**config.mk**
```make
export PLATFORM = ihp-sg13g2
export DESIGN_NAME = pc_updater
export DESIGN_NICKNAME = d
export VERILOG_FILES = /design/src/rtl/pc_updater_pkg.sv /design/src/rtl/branch_cond_eval.sv /design/src/rtl/pc_updater.sv
export SDC_FILE = /design/constraint.sdc
export NUM_CORES = 1
export LEC_CHECK = 0
export BUFFER_PORTS_ARGS = -buffer_cell sg13g2_buf_4
export CORE_MARGIN = 20
export CORE_UTILIZATION = 47
export CTS_BUF_LIST = sg13g2_buf_2 sg13g2_buf_4 sg13g2_buf_8
export DETAILED_ROUTE_END_ITERATION = 7
export PLACE_DENSITY = 0.78
export SLEW_MARGIN = 20
export SYNTH_ARGS = -nofsm -noshare
export SYNTH_HDL_FRONTEND = slang
export SYNTH_SLANG_ARGS = --single-unit
export TNS_END_PERCENT = 1
```
**constraint.sdc**
```tcl
create_clock -name clk -period 1.32 [get_ports clk]
set_input_delay 0.33 -clock clk [delete_from_list [all_inputs] [get_ports clk]]
set_output_delay 0.33 -clock clk [all_outputs]
set_load 0.01 [all_outputs]
```
**src/rtl/pc_updater_pkg.sv**
```systemverilog
// Shared constants for the fetch-path PC logic: branch condition codes and PC step.
package pc_updater_pkg;

    localparam logic [2:0] COND_NEQ    = 3'b000;
    localparam logic [2:0] COND_EQ     = 3'b001;
    localparam logic [2:0] COND_GT     = 3'b010;
    localparam logic [2:0] COND_LT     = 3'b011;
    localparam logic [2:0] COND_GTE    = 3'b100;
    localparam logic [2:0] COND_LTE    = 3'b101;
    localparam logic [2:0] COND_OVFL   = 3'b110;
    localparam logic [2:0] COND_UNCOND = 3'b111;

    localparam logic [15:0] PC_INC = 16'd2;

endpackage

```
**src/rtl/branch_cond_eval.sv**
```systemverilog
// Combinational evaluation of a 3-bit branch condition against the Z/N/V flags.
module branch_cond_eval
    import pc_updater_pkg::*;
(
    input  logic [2:0] cond,
    input  logic       Z,
    input  logic       N,
    input  logic       V,
    output logic       cond_true
);

    // Each arm reads only the flags it needs, so UNCOND never sees unknown flags.
    always_comb begin
        cond_true = 1'b0;
        case (cond)
            COND_NEQ:    cond_true = !Z;
            COND_EQ:     cond_true = Z;
            COND_GT:     cond_true = !Z && !N;
            COND_LT:     cond_true = N;
            COND_GTE:    cond_true = Z || (!Z && !N);
            COND_LTE:    cond_true = N || Z;
            COND_OVFL:   cond_true = V;
            COND_UNCOND: cond_true = 1'b1;
            default:     cond_true = 1'b0;
        endcase
    end

endmodule

```
**src/rtl/pc_updater.sv**
```systemverilog
// Program-counter register with next-PC selection: +2 increment or branch target.
module pc_updater
    import pc_updater_pkg::*;
(
    input  logic        clk,
    input  logic        rst,
    input  logic [15:0] InAddr,
    input  logic        branch,
    input  logic [2:0]  cond,
    input  logic        Z,
    input  logic        N,
    input  logic        V,
    output logic [15:0] OutAddr
);

    logic        cond_true;
    logic        taken;
    logic [15:0] pc;
    logic [15:0] pc_plus;
    logic [15:0] next_pc;

    branch_cond_eval u_cond (
        .cond      (cond),
        .Z         (Z),
        .N         (N),
        .V         (V),
        .cond_true (cond_true)
    );

    // Branch gates the condition so a non-branch instruction never depends on flags.
    assign taken   = branch ? cond_true : 1'b0;
    assign pc_plus = pc + PC_INC;
    assign next_pc = taken ? InAddr : pc_plus;

    always_ff @(posedge clk) begin
        if (rst) begin
            pc <= 16'h0000;
        end else begin
            pc <= next_pc;
        end
    end

    assign OutAddr = pc;

endmodule

```
==> results.sh, run 1 <==
export IMPL_die_y_um=106
export IMPL_die_width_um=106
export IMPL_postCtsSetupBuffers=0
export IMPL_drt_metal2_wl_um=2330
export IMPL_cap_violations=0
export IMPL_grt_overflow=0
export IMPL_tap_cells=0
export IMPL_cp_end_kind="register"
export IMPL_multi_input_area_um2=1060
export IMPL_wl_metal4_um=144
export IMPL_timing_fmax_mhz=840
export IMPL_r2r_slack_ns=0.13
export IMPL_synth_seq_area_share_pct=38.7
export IMPL_required_ns=1.39
export IMPL_drtAntennaViolNets=0
export IMPL_cts_tree="done"
export IMPL_fin_nets=224
export IMPL_clock_sinks=16
export IMPL_globalRouteTotalUtil_pct=5.98
export IMPL_total_power_uw=1190
export IMPL_grt_max_degree=9
export IMPL_ys_ff_latch=16
export IMPL_path_max_fanout=6
export IMPL_leakagePower_uw=0.0891
export IMPL_path_class="reg -> reg"
export IMPL_fin_crit_ns=1.19
export IMPL_grt_pass1_wl_um=7100
export IMPL_skew_ns=0.00707
export IMPL_wl_metal3_um=1940
export IMPL_largest_register_ffs=16
export IMPL_rsz0062_at_grt="no"
export IMPL_via_per_inst=5.54
export IMPL_synth_avg_cell_area_um2=15.8
export IMPL_vias=1092
export IMPL_clockRootBuffer="buf_2"
export IMPL_drc=0
export IMPL_worstPathArrival_ns=1.26
export IMPL_seq_area_um2=784
export IMPL_clock_latency_ns=0.19
export IMPL_hold_viol=0
export IMPL_synthCells=128
export IMPL_drv_fanout=0
export IMPL_ctsHoldBuffers=0
export IMPL_top_layer="Metal5"
export IMPL_irDropWorstVdd_v=0.00364
export IMPL_drt_iter0_drc=68
export IMPL_antenna_cells=0
export IMPL_area_delta_synth_final_pct=38.9
export IMPL_clk_pin_slew_ns=0.05
export IMPL_cp_start_kind="register"
export IMPL_fillers=206
export IMPL_netlist_area_um2=2030
export IMPL_slew_viol_final=0
export IMPL_rows=16
export IMPL_start_util_pct=51.3
export IMPL_dpl_cell_area_um2=2760
export IMPL_power_density_nw_per_um2=423
export IMPL_ctsResizeCount=0
export IMPL_dp_cells=191
export IMPL_grt_pass1_vias=1105
export IMPL_setup_viol=0
export IMPL_final_cells=197
export IMPL_wl_per_cell_um=22.5
export IMPL_status="completed"
export IMPL_numCtsBuffers=5
export IMPL_hold_path_class="in -> reg"
export IMPL_antenna_found_initial=0
export IMPL_cts_buffer_depth=2
export IMPL_placeableCoreArea_um2=3950
export IMPL_layout_drive_gt1_share_pct=28.9
export IMPL_ioPinCount=41
export IMPL_yosys_warnings=1
export IMPL_dieArea_um2=11200
export IMPL_finalCritPeriodShare_pct=90.2
export IMPL_place_hpwl_um=3720
export IMPL_drt_pass1_iterations=4
export IMPL_slew_headroom_pct=92.0
export IMPL_io_buffers=40
export IMPL_ys_types=26
export IMPL_worstMarginPinSlew_ns=0.201
export IMPL_final_area_um2=2820
export IMPL_drt_wl_total_um=4430
export IMPL_place_gp_congestion=0.566
export IMPL_cts_max_level=2
-- where the power goes --
group	internal [uW]	switching, uW
clock network	74.8	107
logic	153	106
registers	712	36.7
total	940	250
-- Yosys cell counts, drive strengths merged --
library cell | n | area [um^2]
inv | 7 | 38.1
nand2 | 7 | 50.8
a21oi | 3 | 32.7
nor2 | 2 | 14.5
nor2b | 1 | 9.07
nand4 | 6 | 65.3
nor4 | 3 | 32.7
dfrbpq | 16 | 784
xor2 | 5 | 72.6
a221oi | 1 | 14.5
nor3 | 3 | 27.2
or3 | 16 | 207
and2 | 1 | 9.07
nand2b | 2 | 18.1
buf | 10 | 136
nand3 | 2 | 18.1
tiehi | 1 | 7.26
and4 | 1 | 14.5
o21ai | 17 | 154
xnor2 | 9 | 131
and3 | 15 | 191
-- stage by stage --
stage               hold slack [ns]  util (%)  setup slack (ns)  setup TNS (ns)
floorplan                     0.304         -             0.148               0
global placement              0.312      69.8           -0.0112         -0.0268
detailed placement            0.322      69.8           -0.0354          -0.293
CTS                           0.260      71.0             0.120               0
global route                  0.243      71.3            0.0353               0
finish                        0.261      71.3             0.129               0
-- cell type report --
type	count	share of cell area [%]
Tie cell	16	4.12
Clock buffer	5	1.61
Timing Repair Buffer	59	27.4
Multi-Input combinational cell	94	37.7
Inverter	7	1.35
Sequential cell	16	27.8
-- cell families after synthesis --
family / Yosys count / share of synthesized area (%)
and+or+nand+nor: 59 / 32.4
AOI/OAI and AO/OA: 21 / 9.94
other: 1 / 0.358
xor gates and xnor gates: 14 / 10.0
buffers and inverters: 17 / 8.59
DFF: 16 / 38.7
-- worst max-delay path, stage by stage, from the launching register on --
cell and delay [ns]:
dfrbpq_1 0.19, buf_1 0.15, and4_1 0.25, nand4_1 0.15
xor2_1 0.14, o21ai_1 0.07, and3_1 0.13
-- worst paths after layout --
kind | endpoint | from | depth (start not counted)
worst max-delay path | OutAddr[8] | OutAddr[1] | 6
worst min register to register | OutAddr[0] | OutAddr[0] | 2
worst min-delay path | OutAddr[0] | rst | 2
worst max register to register | OutAddr[8] | OutAddr[1] | 6
-- cell usage in the layout, fill, tap and decap left out, types with 3 or more instances in the layout --
cell	netlist	layout
and3_1	15	15
nand2_1	7	7
xor2_1	5	5
xnor2_1	9	9
buf_1	3	10
buf_2	1	9
nor4_1	3	3
or3_1	14	14
dfrbpq_1	16	16
tiehi	1	16
nor3_1	3	3
buf_4	4	44
inv_1	7	7
o21ai_1	17	17
nand4_1	6	6
-- metal layers --
layer	track usage, %	vias up
Metal3	8.66	31
Metal5	0	-
Metal2	16.3	472
Metal4	0	3
Metal1	-	586
No activity file was read; power rests on OpenSTA's default activity.
==> inputs of run 2 (changes only) <==
CORE_AREA = 20 20 83 86   (was unset)
CORE_MARGIN = unset   (was 20)
CORE_UTILIZATION = unset   (was 47)
DIE_AREA = 0 0 103 106   (was unset)
PLACE_DENSITY = 0.77   (was 0.78)
SYNTH_HIERARCHICAL = 1   (was unset)
==> results.sh, run 2 <==
export IMPL_leakagePower_uw=0.0955
export IMPL_via_per_inst=5.10
export IMPL_drv_fanout=0
export IMPL_grt_overflow=0
export IMPL_antenna_cells=0
export IMPL_synth_avg_cell_area_um2=15.8
export IMPL_cts_buffer_depth=2
export IMPL_synthTopCellsByCount="dfrbpq_1, a21oi_1, nor2_1, o21ai_1, xnor2_1"
export IMPL_status="completed"
export IMPL_placeableCoreArea_um2=3770
export IMPL_grt_pass1_vias=919
export IMPL_globalRouteTotalUtil_pct=5.20
export IMPL_clockRootBuffer="buf_2"
export IMPL_slew_viol_final=0
export IMPL_final_area_um2=2480
export IMPL_clock_latency_ns=0.19
export IMPL_postCtsSetupBuffers=0
export IMPL_yosysTopAreaCell="dfrbpq_1"
export IMPL_path_max_fanout=6
export IMPL_die_y_um=106
export IMPL_dieArea_um2=10900
export IMPL_die_width_um=103
export IMPL_yosys_top_cells_area="dfrbpq_1, xnor2_1, a21oi_1"
export IMPL_finalCritPeriodShare_pct=84.2
export IMPL_seq_area_um2=784
export IMPL_rsz0062_at_grt="no"
export IMPL_rows=16
export IMPL_io_buffers=40
export IMPL_worstMarginPinSlew_ns=0.243
export IMPL_irDropWorstVdd_v=0.00308
export IMPL_top_layer="Metal4"
export IMPL_p_clk_share_pct=16.1
export IMPL_required_ns=1.38
export IMPL_drt_metal2_wl_um=2210
export IMPL_tap_cells=0
export IMPL_layout_drive_gt1_share_pct=30.8
export IMPL_place_gp_congestion=0.538
export IMPL_layout_commonest_cell="buf_4"
export IMPL_fin_nets=199
export IMPL_netlist_area_um2=1740
export IMPL_drt_pass1_iterations=4
export IMPL_cp_start_kind="input port"
export IMPL_hold_path_class="in -> reg"
export IMPL_ctsHoldBuffers=0
export IMPL_ys_types=23
export IMPL_cap_violations=0
export IMPL_clk_pin_slew_ns=0.05
export IMPL_ys_flop_type="dfrbpq_1"
export IMPL_dpl_cell_area_um2=2430
export IMPL_drc=0
export IMPL_wl_per_cell_um=21.3
export IMPL_power_switching_uw=211
export IMPL_cts_tree="done"
export IMPL_ctsResizeCount=0
export IMPL_drtAntennaViolNets=0
export IMPL_cts_max_level=2
export IMPL_largest_register_ffs=16
export IMPL_grt_max_degree=9
export IMPL_ioPinCount=41
export IMPL_synth_most_common_cell="dfrbpq_1"
export IMPL_skew_ns=0.00963
export IMPL_ys_ff_latch=16
export IMPL_final_cell_mix="buf_4, dfrbpq_1, tiehi"
export IMPL_clock_sinks=16
export IMPL_wl_metal4_um=32
export IMPL_setup_viol=0
export IMPL_start_util_pct=46.0
export IMPL_numCtsBuffers=5
export IMPL_power_density_nw_per_um2=443
export IMPL_p_int_uw=888
export IMPL_area_delta_synth_final_pct=42.8
export IMPL_fin_crit_ns=1.11
export IMPL_place_hpwl_um=3130
export IMPL_p_comb_share_pct=16.9
export IMPL_seqPwrFrac_pct=67.0
export IMPL_drt_wl_total_um=3660
export IMPL_fillers=199
export IMPL_cp_end_kind="register"
export IMPL_vias=878
export IMPL_synth_seq_area_share_pct=45.1
export IMPL_worstPathArrival_ns=1.17
export IMPL_path_class="in -> reg"
export IMPL_hold_viol=0
export IMPL_multi_input_area_um2=862
export IMPL_slew_headroom_pct=90.3
export IMPL_switching_share_pct=19.2
export IMPL_antenna_found_initial=0
export IMPL_setup_tns_ns=0
export IMPL_drt_iter0_drc=51
export IMPL_synth_top_area_share_pct=45.1
export IMPL_post_route_util_pct=65.7
export IMPL_synthCells=110
export IMPL_wl_metal3_um=1420
export IMPL_yosys_warnings=4
export IMPL_timing_fmax_mhz=900
export IMPL_grt_pass1_wl_um=6010
## run 2: area by class of cell
type / count / share of cell area, %
clock buffers: 5 / 1.83
inverters: 6 / 1.32
multi-input cells: 81 / 34.7
flip-flops and latches: 16 / 31.6
tie cells: 16 / 4.68
repair buffers: 48 / 25.8
## run 2: critical path, stage by stage
cell and delay (ns):
buf_4 0.07, and2_1 0.07, a221oi_1 0.14, a21o_1 0.18, nand2_2 0.10, buf_1 0.14, o21ai_1 0.10, a21oi_1 0.05
## run 2: routing by layer
metal / global-route usage (%) / up-vias
Metal5: 0 / -
Metal4: 0 / 0
Metal3: 7.01 / 8
Metal2: 15.0 / 367
Metal1: - / 503
## run 2: power groups by stage
stage	Sequential (uW)	Combinational, uW	Clock, uW
after CTS	736	189	186
final	736	186	177
after global placement	744	184	0
after floorplan	747	71.3	0
after global routing	740	208	203
after detailed placement	745	188	0
## run 2: logic make-up (layout without fill, tap and decap cells)
kind of cell / after synthesis / after routing / share of synthesized area (%)
flops: 16 / 16 / 45.1
other cells: 1 / 16 / 0.418
buf+inv: 12 / 59 / 4.81
simple gates: 41 / 41 / 23.5
compound gates: 27 / 27 / 15.3
xor+xnor: 13 / 13 / 10.9
## run 2: path summary, 6_finish.rpt
| kind | startpoint | end | slack, ns | depth (start not counted) |
|---|---|---|---|---|
| worst min register to register | OutAddr[0] | OutAddr[0] | 0.31 | 2 |
| worst max-delay path | cond[2] | OutAddr[7] | 0.21 | 8 |
| worst min-delay path | rst | OutAddr[0] | 0.28 | 2 |
| worst max register to register | OutAddr[2] | OutAddr[7] | 0.21 | 6 |
## run 2: stage by stage
| step | total power [uW] | instances | hold WS (ns) | setup slack, ns |
|---|---|---|---|---|
| after global placement | 928 | 167 | 0.295 | 0.0795 |
| after detailed placement | 933 | 167 | 0.296 | 0.0229 |
| after global routing | 1150 | 172 | 0.268 | 0.0978 |
| after CTS | 1110 | 172 | 0.279 | 0.182 |
| after floorplan | 818 | 125 | 0.296 | 0.145 |
| final | 1100 | 172 | 0.283 | 0.209 |
==> inputs of run 3 (changes only) <==
clock period = 1.05 ns   (was 1.32 ns; I/O delays follow)
==> results.sh, run 3 (synthesized netlist as in run 2, its figures left out) <==
export IMPL_status="completed"
export IMPL_ioPinCount=41
export IMPL_cts_buffer_depth=2
export IMPL_dpl_cell_area_um2=2510
export IMPL_rows=16
export IMPL_start_util_pct=46.0
export IMPL_timing_fmax_mhz=972
export IMPL_cap_violations=0
export IMPL_critPathMostFrequentCell="buf_1"
export IMPL_final_cell_mix="buf_4, dfrbpq_1, tiehi"
export IMPL_fin_nets=208
export IMPL_placeableCoreArea_um2=3770
export IMPL_post_route_util_pct=70.0
export IMPL_layout_drive_gt1_share_pct=33.1
export IMPL_irDropWorstVdd_v=0.00423
export IMPL_drt_iter0_drc=65
export IMPL_setup_tns_ns=0
export IMPL_slowest_delay_ns=0.16
export IMPL_worstPathArrival_ns=1.10
export IMPL_hold_viol=0
export IMPL_wl_per_cell_um=22.2
export IMPL_dieArea_um2=10900
export IMPL_numCtsBuffers=5
export IMPL_grt_pass1_wl_um=6110
export IMPL_grt_pass1_vias=949
export IMPL_vias=950
export IMPL_area_delta_synth_final_pct=52.1
export IMPL_drt_pass1_iterations=4
export IMPL_drtAntennaViolNets=0
export IMPL_rsz0062_at_grt="yes"
export IMPL_drt_wl_total_um=4020
export IMPL_power_density_nw_per_um2=536
export IMPL_io_buffers=40
export IMPL_layout_commonest_cell="buf_4"
export IMPL_path_max_fanout=6
export IMPL_path_cells="buf_16 > and2_1 > a221oi_1 > a21o_1 > nand2_2 > buf_1 > buf_1 > o21ai_1 > nor3_2"
export IMPL_die_y_um=106
export IMPL_cp_end_kind="register"
export IMPL_clock_latency_ns=0.19
export IMPL_antenna_found_initial=0
export IMPL_fin_crit_ns=1.03
export IMPL_worstMarginPinSlew_ns=0.154
export IMPL_globalRouteTotalUtil_pct=5.31
export IMPL_final_area_um2=2640
export IMPL_via_per_inst=5.25
export IMPL_drc=0
export IMPL_clockRootBuffer="buf_2"
export IMPL_final_cells=181
export IMPL_path_class="in -> reg"
export IMPL_required_ns=1.12
export IMPL_largest_register_ffs=16
export IMPL_dp_cells=174
export IMPL_cp_start_kind="input port"
export IMPL_setup_viol=0
export IMPL_tap_cells=0
export IMPL_clk_pin_slew_ns=0.05
export IMPL_finalCritPeriodShare_pct=98.0
export IMPL_fin_hold_ws_ns=0.216
export IMPL_cts_max_level=2
export IMPL_place_gp_congestion=0.555
export IMPL_crit_buf_inv=3
export IMPL_cp_slowest_cell="a21o_1"
export IMPL_critPathTopFamily="compound AO/OA/AOI/OAI gates"
export IMPL_hold_path_class="in -> reg"
export IMPL_leakagePower_uw=0.0876
export IMPL_cts_tree="done"
export IMPL_die_width_um=103
export IMPL_grt_max_degree=8
export IMPL_drv_fanout=0
export IMPL_clock_sinks=16
export IMPL_place_hpwl_um=3370
export IMPL_slew_headroom_pct=93.9
export IMPL_slew_viol_final=0
export IMPL_skew_ns=0.00378
export IMPL_grt_overflow=0
export IMPL_antenna_cells=0
-- run 3: cell count changes in the layout (fill, tap and decap cells not counted), sizes merged --
cell and change:
buf +9
-- run 3: worst paths after layout --
path	from	cells past startpoint	slack, ns	to
worst min register to register	OutAddr[0]	2	0.31	OutAddr[0]
worst min-delay path	rst	2	0.22	OutAddr[0]
worst max register to register	OutAddr[4]	6	0.06	OutAddr[8]
worst max-delay path	N	9	0.02	OutAddr[12]
-- run 3: cell type report --
class,instances,area (um^2)
fill,196,1130
clock buffer,5,45.4
inverter,6,32.7
tie,16,116
multi-input combinational,81,869
sequential,16,784
timing repair buffer,57,795
-- run 3: power breakdown --
group          switching [uW]  internal, uW
clock                     132          94.0
combinational             115           159
sequential               30.6           887
-- run 3: through the flow --
stage	setup WS (ns)	power [uW]
floorplan	0.00435	1030
global placement	-0.106	1180
detailed placement	-0.168	1190
CTS	0.0266	1410
global route	-0.0754	1470
finish	0.0213	1420
-- run 3: metal layers --
metal / routed length (um) / GRT usage [%] / vias to the layer above
Metal5: 0 / 0 / -
Metal4: 40 / 0 / 0
Metal2: 2480 / 16.0 / 416
Metal3: 1500 / 6.68 / 14
Metal1: - / - / 520
-- run 3: timing repair --
action / 4_1_cts / 5_1_grt
endpoints found under the setup margin: 0 / 15
setup buffers: 0 / 2
gates resized for setup: 0 / 6
hold buffers: 0 / 0
